--- src/rtl/fifo_mem_ctrl.sv ---
// Ready/valid first-word-fall-through FIFO controller wrapped around a
// two-port memory with one-cycle read latency, plus a 2-entry output buffer.
module fifo_mem_ctrl #(
  parameter int addresses = 32,
  parameter int width = 8,
  localparam int addressWidth = (addresses > 1) ? $clog2(addresses) : 1
) (
  input  logic                    clk,
  input  logic                    reset,
  input  logic                    inValid,
  output logic                    inReady,
  input  logic [width-1:0]        inData,
  output logic                    outValid,
  input  logic                    outReady,
  output logic [width-1:0]        outData,
  output logic [addressWidth+1:0] count,
  output logic [addressWidth-1:0] memWriteAddress,
  output logic                    memWriteEnable,
  output logic [width-1:0]        memWriteData,
  output logic [addressWidth-1:0] memReadAddress,
  output logic                    memReadEnable,
  input  logic [width-1:0]        memReadData
);

  localparam logic [addressWidth:0]   depth    = (addressWidth+1)'(addresses);
  localparam logic [addressWidth-1:0] lastAddr = addressWidth'(addresses - 1);

  logic [addressWidth-1:0] wrPtr;
  logic [addressWidth-1:0] rdPtr;
  logic [addressWidth:0]   memCount;
  logic                    readPending;
  logic [width-1:0]        outBuf [2];
  logic [1:0]              bufCount;
  logic                    accept;
  logic                    pop;
  logic                    issue;
  logic [1:0]              inFlight;
  logic [width-1:0]        nextBuf [2];
  logic [1:0]              nextBufCount;

  assign inReady  = !reset && (memCount < depth);
  assign accept   = inValid && inReady;
  assign outValid = (bufCount != 2'd0);
  assign outData  = outBuf[0];
  assign pop      = outValid && outReady;

  // Only prefetch when the returning word is guaranteed a buffer slot.
  assign inFlight = bufCount + {1'b0, readPending} - {1'b0, pop};
  assign issue    = (memCount != '0) && (inFlight < 2'd2);

  assign memWriteEnable  = accept;
  assign memWriteAddress = wrPtr;
  assign memWriteData    = accept ? inData : '0;
  assign memReadEnable   = issue;
  assign memReadAddress  = rdPtr;

  assign count = (addressWidth+2)'(memCount) + (addressWidth+2)'(readPending)
               + (addressWidth+2)'(bufCount);

  // A pop shifts the buffer first, so the returning word lands behind
  // whatever is still held.
  always_comb begin
    nextBuf      = outBuf;
    nextBufCount = bufCount;
    if (pop) begin
      nextBuf[0]   = outBuf[1];
      nextBufCount = bufCount - 2'd1;
    end
    if (readPending) begin
      nextBuf[nextBufCount[0]] = memReadData;
      nextBufCount             = nextBufCount + 2'd1;
    end
  end

  always_ff @(posedge clk or posedge reset) begin
    if (reset) begin
      wrPtr       <= '0;
      rdPtr       <= '0;
      memCount    <= '0;
      readPending <= 1'b0;
      bufCount    <= '0;
      outBuf[0]   <= '0;
      outBuf[1]   <= '0;
    end else begin
      if (accept) begin
        wrPtr <= (wrPtr == lastAddr) ? '0 : wrPtr + addressWidth'(1);
      end
      if (issue) begin
        rdPtr <= (rdPtr == lastAddr) ? '0 : rdPtr + addressWidth'(1);
      end
      memCount    <= memCount + (addressWidth+1)'(accept) - (addressWidth+1)'(issue);
      readPending <= issue;
      bufCount    <= nextBufCount;
      outBuf      <= nextBuf;
    end
  end

endmodule

--- config.mk ---
export PLATFORM = asap7
export DESIGN_NAME = fifo_mem_ctrl
export DESIGN_NICKNAME = d
export VERILOG_FILES = /design/src/rtl/fifo_mem_ctrl.sv
export SDC_FILE = /design/constraint.sdc
export NUM_CORES = 1
export LEC_CHECK = 0
export BUFFER_PORTS_ARGS = -buffer_cell BUFx3_ASAP7_75t_R
export CAP_MARGIN = 30
export CELL_PAD_IN_SITES_DETAIL_PLACEMENT = 1
export CELL_PAD_IN_SITES_GLOBAL_PLACEMENT = 2
export CORE_ASPECT_RATIO = 0.5
export CORE_MARGIN = 2
export CORE_UTILIZATION = 35
export CORNER = TC
export DETAILED_ROUTE_END_ITERATION = 10
export HOLD_SLACK_MARGIN = 10.0
export PLACE_DENSITY = 0.81
export SETUP_SLACK_MARGIN = 10.0
export SKIP_LAST_GASP = 1
export SLEW_MARGIN = 20
export SYNTH_ARGS = -nofsm -noshare
export SYNTH_HDL_FRONTEND = slang
export SYNTH_SLANG_ARGS = --single-unit
--- constraint.sdc ---
# times in ps, capacitances in fF
create_clock -name clk -period 450 [get_ports clk]
set_input_delay 90 -clock clk [delete_from_list [all_inputs] [get_ports clk]]
set_output_delay 90 -clock clk [all_outputs]
set_load 0.5 [all_outputs]
==> PnR_summary.wiki, run 1 <==
{| class="wikitable"
! Metric !! Value
|-
| Status || complete, no violations
|-
| Synthesized-area fraction occupied by ao, oa, aoi and oai cells || around 18%
|-
| Final setup TNS || 0 ps
|-
| Detailed Place HPWL || roughly 510 um
|-
| Share of layout cells above drive strength 1 || approximately 41%
|-
| Total via count after detailed routing || 2034
|-
| Worst reg2reg setup slack || 59 ps
|-
| Final Wtd Congestion || between 0.5 and 0.6
|-
| Drt initial violations || between 50 and 60
|-
| Req. time, crit path || around 360 ps
|-
| DRC violations left || 0
|-
| Actual transition at the worst max-transition pin || roughly 110 ps
|-
| Placeable Area || slightly below 80 um2
|-
| Final nets || roughly 320
|-
| Endpoints failing setup || 0
|-
| Clock Sinks || 35
|-
| Setup WS post-layout || 26.67 ps
|-
| Synthesis warning total || 1
|-
| Vias per Instance || about 5.9
|-
| Placement row count || 23
|-
| Synthesized-area fraction occupied by adder cells || 2.120%
|-
| Boundary pin count || between 50 and 60
|-
| Area of placed instances || about 36 um2
|-
| Overflow left after global routing || 0
|-
| Fraction of synthesized cell area in xor and xnor cells || approximately a tenth
|-
| Final worst path period need || 423.3 ps
|-
| Root buffer cell || BUFx4_ASAP7_75t_R
|-
| Total CTS buffers || 5
|-
| Antenna Nets Post-Route || 0
|-
| Post-place setup slack || 35.40 ps
|-
| Period Utilization, post-route || a little over nine tenths
|-
| Register area || 13.27 um2
|-
| Area added between synthesis and finish || 27.41%
|-
| Final setup skew || about 3.2 ps
|-
| Largest stage delay on the critical path || between 60 and 70 ps
|-
| Clock insertion delay at the later pin of the skew report || roughly 55 ps
|-
| Static Leak || 0.02587 uW
|-
| Family of cells with the greatest summed delay on the critical path || simple AND/OR/NAND/NOR gates
|-
| Aggregate routed wire length || between 600 and 700 um
|-
| Main combinational cell family by area after synthesis || compound AO/OA/AOI/OAI gates
|-
| Number of H-tree levels || 2
|-
| Count of non-filler cells in the finished layout || about 340
|-
| Final count of hold timing violations || 0
|-
| Worst Path Max Fanout || 3
|-
| Count of distinct cell types in the synthesized netlist || 23
|-
| Multi-input logic area || ~12 um2
|-
| Synthesized area divided by synthesized cell count || approximately 0.14 um2
|-
| Starting density of the core || approximately 36%
|-
| Worst hold-check path type || in -> reg
|-
| CP Cell Sequence || INVx1, FAx1, INVx1, FAx1, OR3x1, OR2x2, XNOR2x2, BUFx3
|-
| Clock tree from TritonCTS || done
|-
| Post-synth design cell area || between 20 and 30 um2
|-
| Number of instances in the placed design || roughly 330
|-
| Portion of the post-synthesis area used by sequential elements || between 40% and 50%
|-
| Maximum number of pins on one net before global-route repair || 36
|-
| Routed length per placed instance || roughly 1.9 um
|-
| Fmax || approximately 2.4 GHz
|-
| Max-cap check violation count || 0
|-
| Longest Clk Path Bufs || 2
|-
| Worst path buffer plus inverter count || 3
|-
| Area of the die || around 180 um2
|-
| Worst voltage drop across the vdd grid || between 4 and 5 mV
|-
| Setup repair after global routing missed its margin || false
|-
| Total count of max-transition violations in the final report || 0
|-
| Global-route wire length before repair || 1041 um
|-
| Synthesized-area fraction occupied by and/or/nand/nor cells || between 10% and 20%
|-
| Synthesized instance count || 208
|-
| Final-layout fill cell count || between 500 and 600
|-
| Cell area after layout || roughly 37 um2
|-
| Number of iterations in the first detailed-routing pass || 3
|-
| Power density cells || between 15000 and 20000 nW/um2
|-
| Count of state elements after synthesis || 35
|-
| Number of global-route vias before repair || 2072
|-
| Port Buf Inserts || 56
|-
| Cell type of the slowest stage on the worst timing path || DFFASRHQNx1_ASAP7_75t_R
|-
| Normalized max-slew margin || approximately two thirds
|-
| Type of element launching the critical path || register
|-
| Capturing element type of the critical path || primary output
|-
| Clock input transition at the sequential cells of the worst setup and hold paths || 22 ps
|-
| Die span in x || roughly 17 um
|-
| Endpoint arrival time on the critical path || 333 ps
|-
| Global-route total usage across every layer || under 10%
|-
| Number of antenna diodes || 0
|-
| Critical path type || reg -> out
|-
| Die height || about 10 um
|}
==> what timing repair did <==
action / 4_1_cts / 5_1_grt
setup endpoints to repair: 1 / 1
hold buffers: 0 / 0
resized for setup: 0 / 1
pin swaps: 0 / 2
setup buffers: 2 / 1
endpoints found under the hold margin: 0 / 0
==> stage by stage <==
stage / hold slack, ps / utilization (%) / total power (uW)
5_1_grt: 50.95 / 46.50 / 678.7
2_1_floorplan: 64.56 / - / 489.7
6_report: 52.24 / 46.50 / 647.1
3_3_place_gp: 66.31 / 44.97 / 577.5
4_1_cts: 52.20 / 46.37 / 654.0
3_5_place_dp: 67.07 / 44.97 / 582.2
==> Yosys cell counts <==
cell type,count,share of area (%)
AND2x2_ASAP7_75t_R,14,4.2
AND3x1_ASAP7_75t_R,1,0.30
AND4x1_ASAP7_75t_R,4,1.4
AO21x1_ASAP7_75t_R,25,7.6
AO32x1_ASAP7_75t_R,1,0.40
AOI21x1_ASAP7_75t_R,2,0.81
BUFx2_ASAP7_75t_R,14,3.5
BUFx6f_ASAP7_75t_R,3,1.5
DFFASRHQNx1_ASAP7_75t_R,35,46
FAx1_ASAP7_75t_R,3,2.1
INVx1_ASAP7_75t_R,42,6.4
NAND2x1_ASAP7_75t_R,6,1.8
NOR2x1_ASAP7_75t_R,2,0.61
OA211x2_ASAP7_75t_R,9,3.6
OA21x2_ASAP7_75t_R,9,3.2
OAI21x1_ASAP7_75t_R,5,2.0
OR2x2_ASAP7_75t_R,3,0.91
OR3x1_ASAP7_75t_R,6,1.8
OR4x1_ASAP7_75t_R,6,2.1
TIEHIx1_ASAP7_75t_R,1,0.15
XNOR2x1_ASAP7_75t_R,2,1.2
XNOR2x2_ASAP7_75t_R,13,7.2
XOR2x2_ASAP7_75t_R,2,1.1
==> layout by cell type, fill, tap and decap left out <==
master                   netlist  layout
NOR2x1_ASAP7_75t_R             2       2
XNOR2x2_ASAP7_75t_R           13      13
AND4x1_ASAP7_75t_R             4       4
OR3x1_ASAP7_75t_R              6       6
AND2x2_ASAP7_75t_R            14      14
BUFx8_ASAP7_75t_R              0       2
OAI21x1_ASAP7_75t_R            5       5
BUFx4_ASAP7_75t_R              0       5
AND3x1_ASAP7_75t_R             1       1
OR2x2_ASAP7_75t_R              3       3
XOR2x2_ASAP7_75t_R             2       2
AOI21x1_ASAP7_75t_R            2       2
DFFASRHQNx1_ASAP7_75t_R       35      35
BUFx2_ASAP7_75t_R             14       1
AO32x1_ASAP7_75t_R             1       1
OR4x1_ASAP7_75t_R              6       6
NAND2x1_ASAP7_75t_R            6       6
OA211x2_ASAP7_75t_R            9       9
OA21x2_ASAP7_75t_R             9       9
BUFx3_ASAP7_75t_R              0      64
INVx1_ASAP7_75t_R             42      41
INVx2_ASAP7_75t_R              0       1
FAx1_ASAP7_75t_R               3       3
TIEHIx1_ASAP7_75t_R            1      35
XNOR2x1_ASAP7_75t_R            2       2
AO21x1_ASAP7_75t_R            25      25
==> kinds of logic after synthesis <==
logic type                 Yosys count
xor gates and xnor gates            17
adders and majority gates            3
other                                1
AOI/OAI and AO/OA                   51
DFF                                 35
and+or+nand+nor                     42
buffers and inverters               59
==> where the power goes <==
part | switching (uW) | internal [uW]
combinational | 161 | 218
clock | 30.6 | 37.0
sequential | 33.3 | 167
==> worst reg2reg max path, delay by kind of cell, from the launching register on <==
| family | cells | stage delay [ps] |
|---|---|---|
| flops | 1 | 66 |
| simple gates | 5 | 168 |
| buf+inv | 1 | 31 |
| fa+ha+maj | 1 | 27 |
| xor+xnor | 1 | 24 |
| compound gates | 2 | 61 |
==> flip-flops by register name, summed over array words and instances, names as in the netlist <==
register	cells
memCount	6
outBuf	8
readPending	1
bufCount	2
memReadAddress	5
memWriteAddress	5
outData	8
==> routing by layer <==
layer / vias up / GRT usage, % / share of wire (%) / wire length, um
M1: 784 / - / - / -
M2: 1113 / 8.957 / 38 / 247
M3: 104 / 8.830 / 46 / 302
M4: 33 / 3.322 / 12 / 77
M5: 0 / 1.585 / 4.1 / 27
M6: 0 / 0 / 0 / 0
M7: - / 0 / 0 / 0
==> worst paths after layout <==
kind / endpoint / cells after the start / startpoint
setup reg to reg: memCount[4]$_DFF_PP0_ / 10 / bufCount[0]$_DFF_PP0_
setup / recovery: count[5] / 8 / readPending$_DFF_PP0_
hold reg to reg: memReadAddress[4]$_DFFE_PP0P_ / 2 / memReadAddress[4]$_DFFE_PP0P_
min in group asynchronous: memCount[5]$_DFF_PP0_ / 3 / reset
hold / removal: outData[3]$_DFF_PP0_ / 2 / memReadData[3]
max in group asynchronous: memReadAddress[2]$_DFFE_PP0P_ / 3 / reset
==> area by class of cell <==
class                   instances  area share [%]
inverters                      42           5.032
repair buffers                 64           15.21
flip-flops and latches         35           36.05
multi-input cells             113           33.36
well taps                      46           3.645
tie cells                      35           4.160
clock buffers                   8           2.536
Power figures use the tool's default switching activity.
==> run 2, diff against run 1 <==
BUFFER_PORTS_ARGS = -buffer_cell BUFx4_ASAP7_75t_R   (was -buffer_cell BUFx3_ASAP7_75t_R)
==> run 2 against run 1 <==
  * Critical path depth did not move
  * Via count decreased by 0.93%
  * Sequential share of layout area decreased by 0.77 points
  * Fmax shrank 0.24%
  * Setup slack got worse by 1.0 ps
  * Clock skew rose by 0.40 ps
  * Total power increased by 1.8%
  * Hold slack better by 10 ps
  * Non-clock buffer count unchanged
  * First-iteration DRC count is 22% lower
  * Clock-buffer cell count did not move
==> PnR_summary.wiki, run 2 (synthesis results as in run 1) <==
{| class="wikitable"
! Metric !! Value
|-
| Final Wtd Congestion || approximately 0.53
|-
| Maximum number of pins on one net before global-route repair || 36
|-
| Number of antenna diodes || 0
|-
| Worst Path Max Fanout || 3
|-
| Global-route total usage across every layer || 4.500%
|-
| Capturing element type of the critical path || primary output
|-
| Placement row count || 23
|-
| Period Utilization, post-route || a little over nine tenths
|-
| Type of element launching the critical path || register
|-
| Die height || ~10 um
|-
| Number of iterations in the first detailed-routing pass || 3
|-
| Final setup TNS || 0 ps
|-
| Total via count after detailed routing || ~2.0k
|-
| Vias per Instance || approximately 5.9
|-
| Util after Layout || about 48%
|-
| Port Buf Inserts || 56
|-
| Number of H-tree levels || 2
|-
| Max-cap check violation count || 0
|-
| Number of buffers inserted for hold repair after clock tree synthesis || 0
|-
| Aggregate routed wire length || 640 um
|-
| Worst hold-check path type || in -> reg
|-
| Share of layout cells above drive strength 1 || 41.08%
|-
| Worst voltage drop across the vdd grid || 5.053 mV
|-
| Source of the worst hold timing path || memReadData[2]
|-
| Normalized max-slew margin || between 60% and 70%
|-
| Critical path type || reg -> out
|-
| Detail Route M4 WL || 80 um
|-
| Detailed Place HPWL || 508.5 um
|-
| Reg2reg start || memCount[1]$_DFF_PP0_
|-
| Highest-count cells in the layout ignoring fill and taps || 61 x BUFx4_ASAP7_75t_R, 42 x INVx1_ASAP7_75t_R, 35 x DFFASRHQNx1_ASAP7_75t_R, 35 x TIEHIx1_ASAP7_75t_R, 25 x AO21x1_ASAP7_75t_R
|-
| Total CTS buffers || 5
|-
| Total count of max-transition violations in the final report || 0
|-
| Final count of hold timing violations || 0
|-
| Status || complete, no violations
|-
| Area of the die || 175.6 um2
|-
| Clock Sinks || 35
|-
| Clock insertion delay at the later pin of the skew report || about 55 ps
|-
| Overflow left after global routing || 0
|-
| Clock input transition at the sequential cells of the worst setup and hold paths || ~21 ps
|-
| Total routed wire length on the M2 layer || around 250 um
|-
| Boundary pin count || 57
|-
| Die span in x || around 17 um
|-
| Number of global-route vias before repair || 1995
|-
| Longest Clk Path Bufs || 2
|-
| Global-route wire length before repair || 1026 um
|-
| DRC violations left || 0
|-
| Actual transition at the worst max-transition pin || between 100 and 150 ps
|-
| Final worst path period need || around 420 ps
|-
| Start point of the critical path || memCount[0]$_DFF_PP0_
|-
| Endpoint arrival time on the critical path || roughly 330 ps
|-
| Final setup skew || 3.550 ps
|-
| Setup repair after global routing missed its margin || false
|-
| Fmax || 2.357 GHz
|-
| Final nets || ~320
|-
| Antenna Nets Post-Route || 0
|-
| Area added between synthesis and finish || 30.19%
|-
| Power density cells || between 15000 and 20000 nW/um2
|-
| Most common cell after layout, fill and taps aside || BUFx4_ASAP7_75t_R
|-
| Root buffer cell || BUFx4_ASAP7_75t_R
|-
| Placeable Area || approximately 79 um2
|-
| Endpoints failing setup || 0
|-
| Routed length per placed instance || approximately 1.9 um
|-
| Clock tree from TritonCTS || done
|-
| Req. time, crit path || 360 ps
|-
| Drt initial violations || 46
|-
| Starting density of the core || between 30% and 40%
|-
| WL M3 || slightly below 300 um
|-
| Static Leak || approximately 0.027 uW
|}
-- run 2: repair_timing --
item                                    in CTS  in global routing
endpoints found under the setup margin       1                  0
setup buffers                                2                  0
resized for setup                            0                  0
-- run 2: per-stage QoR --
step | hold slack, ps | total power [uW] | cells | instance area (um2) | setup WS [ps]
2_1_floorplan | 64.56 | 489.7 | 242 | 30.37 | 54.14
3_3_place_gp | 65.92 | 591.4 | 333 | 36.49 | 36.94
3_5_place_dp | 67.16 | 595.3 | 333 | 36.49 | 29.38
4_1_cts | 61.30 | 668.5 | 343 | 37.60 | 24.47
5_1_grt | 59.42 | 690.3 | 343 | 37.60 | 14.63
6_report | 62.30 | 658.7 | 343 | 37.60 | 25.66
-- run 2: cell type report --
class	count	area [um2]
fill	525	41.54
multi-input combinational	113	12.28
clock buffer	8	0.9331
inverter	42	1.837
tie	35	1.531
tap	46	1.341
timing repair buffer	64	6.415
sequential	35	13.27
-- run 2: path summary, 6_finish.rpt --
path,endpoint,slack [ps],cells past startpoint
max in group asynchronous,outData[4]$_DFF_PP0_,334,3
worst min-delay path,outData[2]$_DFF_PP0_,62,2
worst max register to register,memCount[4]$_DFF_PP0_,69,10
worst max-delay path,count[5],26,8
min in group asynchronous,memCount[5]$_DFF_PP0_,82,3
worst min register to register,memReadAddress[4]$_DFFE_PP0P_,66,2
-- run 2: report_power, final --
part	internal [uW]	switching (uW)	total (uW)
Combinational	233	158	391
Clock	37.0	29.8	66.8
Sequential	167	33.5	201
Total	437	221	659
-- run 2: per-layer routing --
layer | share of wire [%] | track usage (%)
M7 | 0 | 0
M2 | 38 | 8.815
M6 | 0 | 0
M4 | 13 | 3.144
M3 | 45 | 8.623
M5 | 3.8 | 1.468
-- run 2: critical path: stages (launching register included) --
cell	delay, ps
DFFASRHQNx1_ASAP7_75t_R	64
INVx1_ASAP7_75t_R	25
FAx1_ASAP7_75t_R	21
INVx1_ASAP7_75t_R	19
FAx1_ASAP7_75t_R	25
OR3x1_ASAP7_75t_R	40
OR2x2_ASAP7_75t_R	31
XNOR2x2_ASAP7_75t_R	30
BUFx4_ASAP7_75t_R	23
==> run 3, diff against run 2 <==
--- a/config.mk
+++ b/config.mk
@@ -17,3 +17,3 @@
 export HOLD_SLACK_MARGIN = 10.0
-export PLACE_DENSITY = 0.81
+export PLACE_DENSITY = 0.9
 export SETUP_SLACK_MARGIN = 10.0
--- a/constraint.sdc
+++ b/constraint.sdc
@@ -4,2 +4,2 @@
 set_output_delay 90 -clock clk [all_outputs]
-set_load 0.5 [all_outputs]
+set_load 2 [all_outputs]
==> run 3 against run 2 <==
  * Sequential share of layout area down 0.14 points
  * Critical path type unchanged
  * Critical endpoint unchanged
  * Total power up 6.0%
  * Largest power group unchanged
  * Flip-flop and latch count unchanged
  * Die area unchanged
  * Routed wire length up 6.1%
  * Non-clock buffer count up 1
==> PnR_summary.wiki, run 3 (synthesis results as in run 1) <==
{| class="wikitable"
! Metric !! Value
|-
| Antenna Nets Post-Route || 0
|-
| Clock tree from TritonCTS || done
|-
| Req. time, crit path || about 360 ps
|-
| Clock input transition at the sequential cells of the worst setup and hold paths || ~22 ps
|-
| Die height || between 10 and 15 um
|-
| Critical path type || reg -> out
|-
| Static Leak || approximately 0.027 uW
|-
| Final Wtd Congestion || about 0.52
|-
| Sequential fraction of design power || between 20% and 30%
|-
| Period Utilization, post-route || between 90 and 100%
|-
| Endpoint arrival time on the critical path || between 300 and 400 ps
|-
| Setup repair after global routing missed its margin || false
|-
| Power dissipated by switching net loads || approximately 260 uW
|-
| Number of H-tree levels || 2
|-
| Most common cell after layout, fill and taps aside || BUFx4_ASAP7_75t_R
|-
| Routed length per placed instance || slightly below 2 um
|-
| Fmax || between 2 and 2.5 GHz
|-
| Capturing element type of the critical path || primary output
|-
| Global-route wire length before repair || 1081 um
|-
| Placeable Area || about 80 um2
|-
| DRC violations left || 0
|-
| Highest-count cells in the layout ignoring fill and taps || 61 x BUFx4_ASAP7_75t_R, 40 x INVx1_ASAP7_75t_R, 35 x DFFASRHQNx1_ASAP7_75t_R, 35 x TIEHIx1_ASAP7_75t_R, 25 x AO21x1_ASAP7_75t_R
|-
| Type of element launching the critical path || register
|-
| Number of global-route vias before repair || approximately 2.1k
|-
| Switching power share of the total || between 30% and 40%
|-
| Area added between synthesis and finish || 30.69%
|-
| Port Buf Inserts || 56
|-
| Starting density of the core || 36.50%
|-
| Vias per Instance || approximately 6
|-
| Final nets || 320
|-
| Actual transition at the worst max-transition pin || approximately 120 ps
|-
| Multi-input logic area || approximately 12 um2
|-
| Power density cells || roughly 19000 nW/um2
|-
| Share of layout cells above drive strength 1 || 41.95%
|-
| Internal power || ~440 uW
|-
| Global-route total usage across every layer || between 4 and 5%
|-
| Root buffer cell || BUFx4_ASAP7_75t_R
|-
| Area of placed instances || between 30 and 40 um2
|-
| Normalized max-slew margin || 64.06%
|-
| Worst hold-check path type || in -> reg
|-
| Part of the total power dissipated in the clock network || about a tenth
|-
| Combinational Power Share || approximately 61%
|-
| Status || complete, no violations
|-
| Total CTS buffers || 5
|-
| Maximum number of pins on one net before global-route repair || 36
|-
| Final-layout fill cell count || 521
|-
| Boundary pin count || 57
|-
| Detailed Place HPWL || approximately 530 um
|-
| Clock insertion delay at the later pin of the skew report || around 55 ps
|-
| Max-cap check violation count || 0
|-
| Final setup TNS || 0 ps
|-
| Clock Sinks || 35
|-
| Area of the die || 175.6 um2
|-
| Endpoints failing setup || 0
|-
| Worst voltage drop across the vdd grid || roughly 5.0 mV
|-
| Number of antenna diodes || 0
|-
| Total via count after detailed routing || about 2.0k
|-
| Total count of max-transition violations in the final report || 0
|-
| Final setup skew || slightly above 3 ps
|-
| Cell area after layout || between 30 and 40 um2
|-
| Register area || between 10 and 15 um2
|-
| Final count of hold timing violations || 0
|-
| Drt initial violations || 53
|-
| Longest Clk Path Bufs || 2
|-
| Placement row count || 23
|-
| Number of iterations in the first detailed-routing pass || 3
|-
| Aggregate routed wire length || slightly below 700 um
|-
| Overflow left after global routing || 0
|-
| Final worst path period need || around 430 ps
|-
| Die span in x || approximately 17 um
|-
| Worst Path Max Fanout || 3
|}
==> run 3: cell types whose count changed in the layout (fill, tap and decap cells not counted) <==
cell,delta
INVx1_ASAP7_75t_R,-2
INVx2_ASAP7_75t_R,+2
BUFx10_ASAP7_75t_R,+1
BUFx2_ASAP7_75t_R,-1
BUFx3_ASAP7_75t_R,+1
BUFx8_ASAP7_75t_R,-1
INVx3_ASAP7_75t_R,+1
==> run 3: layer usage <==
layer	wire (um)	vias up	track usage, %
M6	0	0	0
M5	37	0	1.888
M3	334	106	9.798
M2	238	1106	8.925
M4	68	37	2.876
M1	-	787	-
M7	0	-	0
==> run 3: final cells by class <==
cell class                      instances  area share (%)
Inverter                               42           4.944
Timing Repair Buffer                   65           17.23
Tie cell                               35           4.056
Clock inverter                          1          0.1931
Tap cell                               46           3.553
Clock buffer                            7           2.356
Multi-Input combinational cell        113           32.52
Sequential cell                        35           35.15
==> run 3: worst paths after layout <==
check                                               from                             to  slack, ps  cells past startpoint
max                                memCount[0]$_DFF_PP0_                       count[5]         21                      8
min                                       memReadData[0]           outData[0]$_DFF_PP0_         62                      2
max reg2reg                        bufCount[0]$_DFF_PP0_          memCount[4]$_DFF_PP0_         55                     10
min reg2reg                memReadAddress[4]$_DFFE_PP0P_  memReadAddress[4]$_DFFE_PP0P_         65                      2
max in group asynchronous                          reset          outBuf[3]$_DFFE_PP0P_        337                      3
min in group asynchronous                          reset          memCount[4]$_DFF_PP0_         80                      3
==> run 3: through the flow <==
step	cells	hold WS (ps)	util (%)	power, uW	setup WS (ps)
after floorplan	242	67.05	-	520.4	54.11
after global placement	332	65.98	46.00	619.4	34.77
after detailed placement	332	66.18	46.00	626.4	29.31
after CTS	342	60.89	47.44	700.5	13.74
after global routing	344	58.19	47.70	729.6	8.888
final	344	61.79	47.70	698.3	20.85
==> run 3: power by group through the flow <==
stage / combinational, uW / clock (uW) / sequential [uW]
2_1_floorplan: 324 / 0 / 196
3_3_place_gp: 413 / 0 / 206
3_5_place_dp: 418 / 0 / 208
4_1_cts: 429 / 70.0 / 202
5_1_grt: 451 / 73.0 / 205
6_report: 427 / 69.3 / 202
==> run 3: critical path, cell delays in order (launching register included) <==
cell and delay [ps]:
DFFASRHQNx1_ASAP7_75t_R 67, INVx2_ASAP7_75t_R 21, FAx1_ASAP7_75t_R 19, INVx1_ASAP7_75t_R 19
FAx1_ASAP7_75t_R 33, OR3x1_ASAP7_75t_R 42, OR2x2_ASAP7_75t_R 29, XNOR2x2_ASAP7_75t_R 29
BUFx4_ASAP7_75t_R 24
==> run 3: timing repair <==
item,4_1_cts,5_1_grt
setup buffers,2,2
setup endpoints to repair,2,1
resized for setup,0,2
pin swaps,0,2
hold buffers,0,0
cloned,0,0
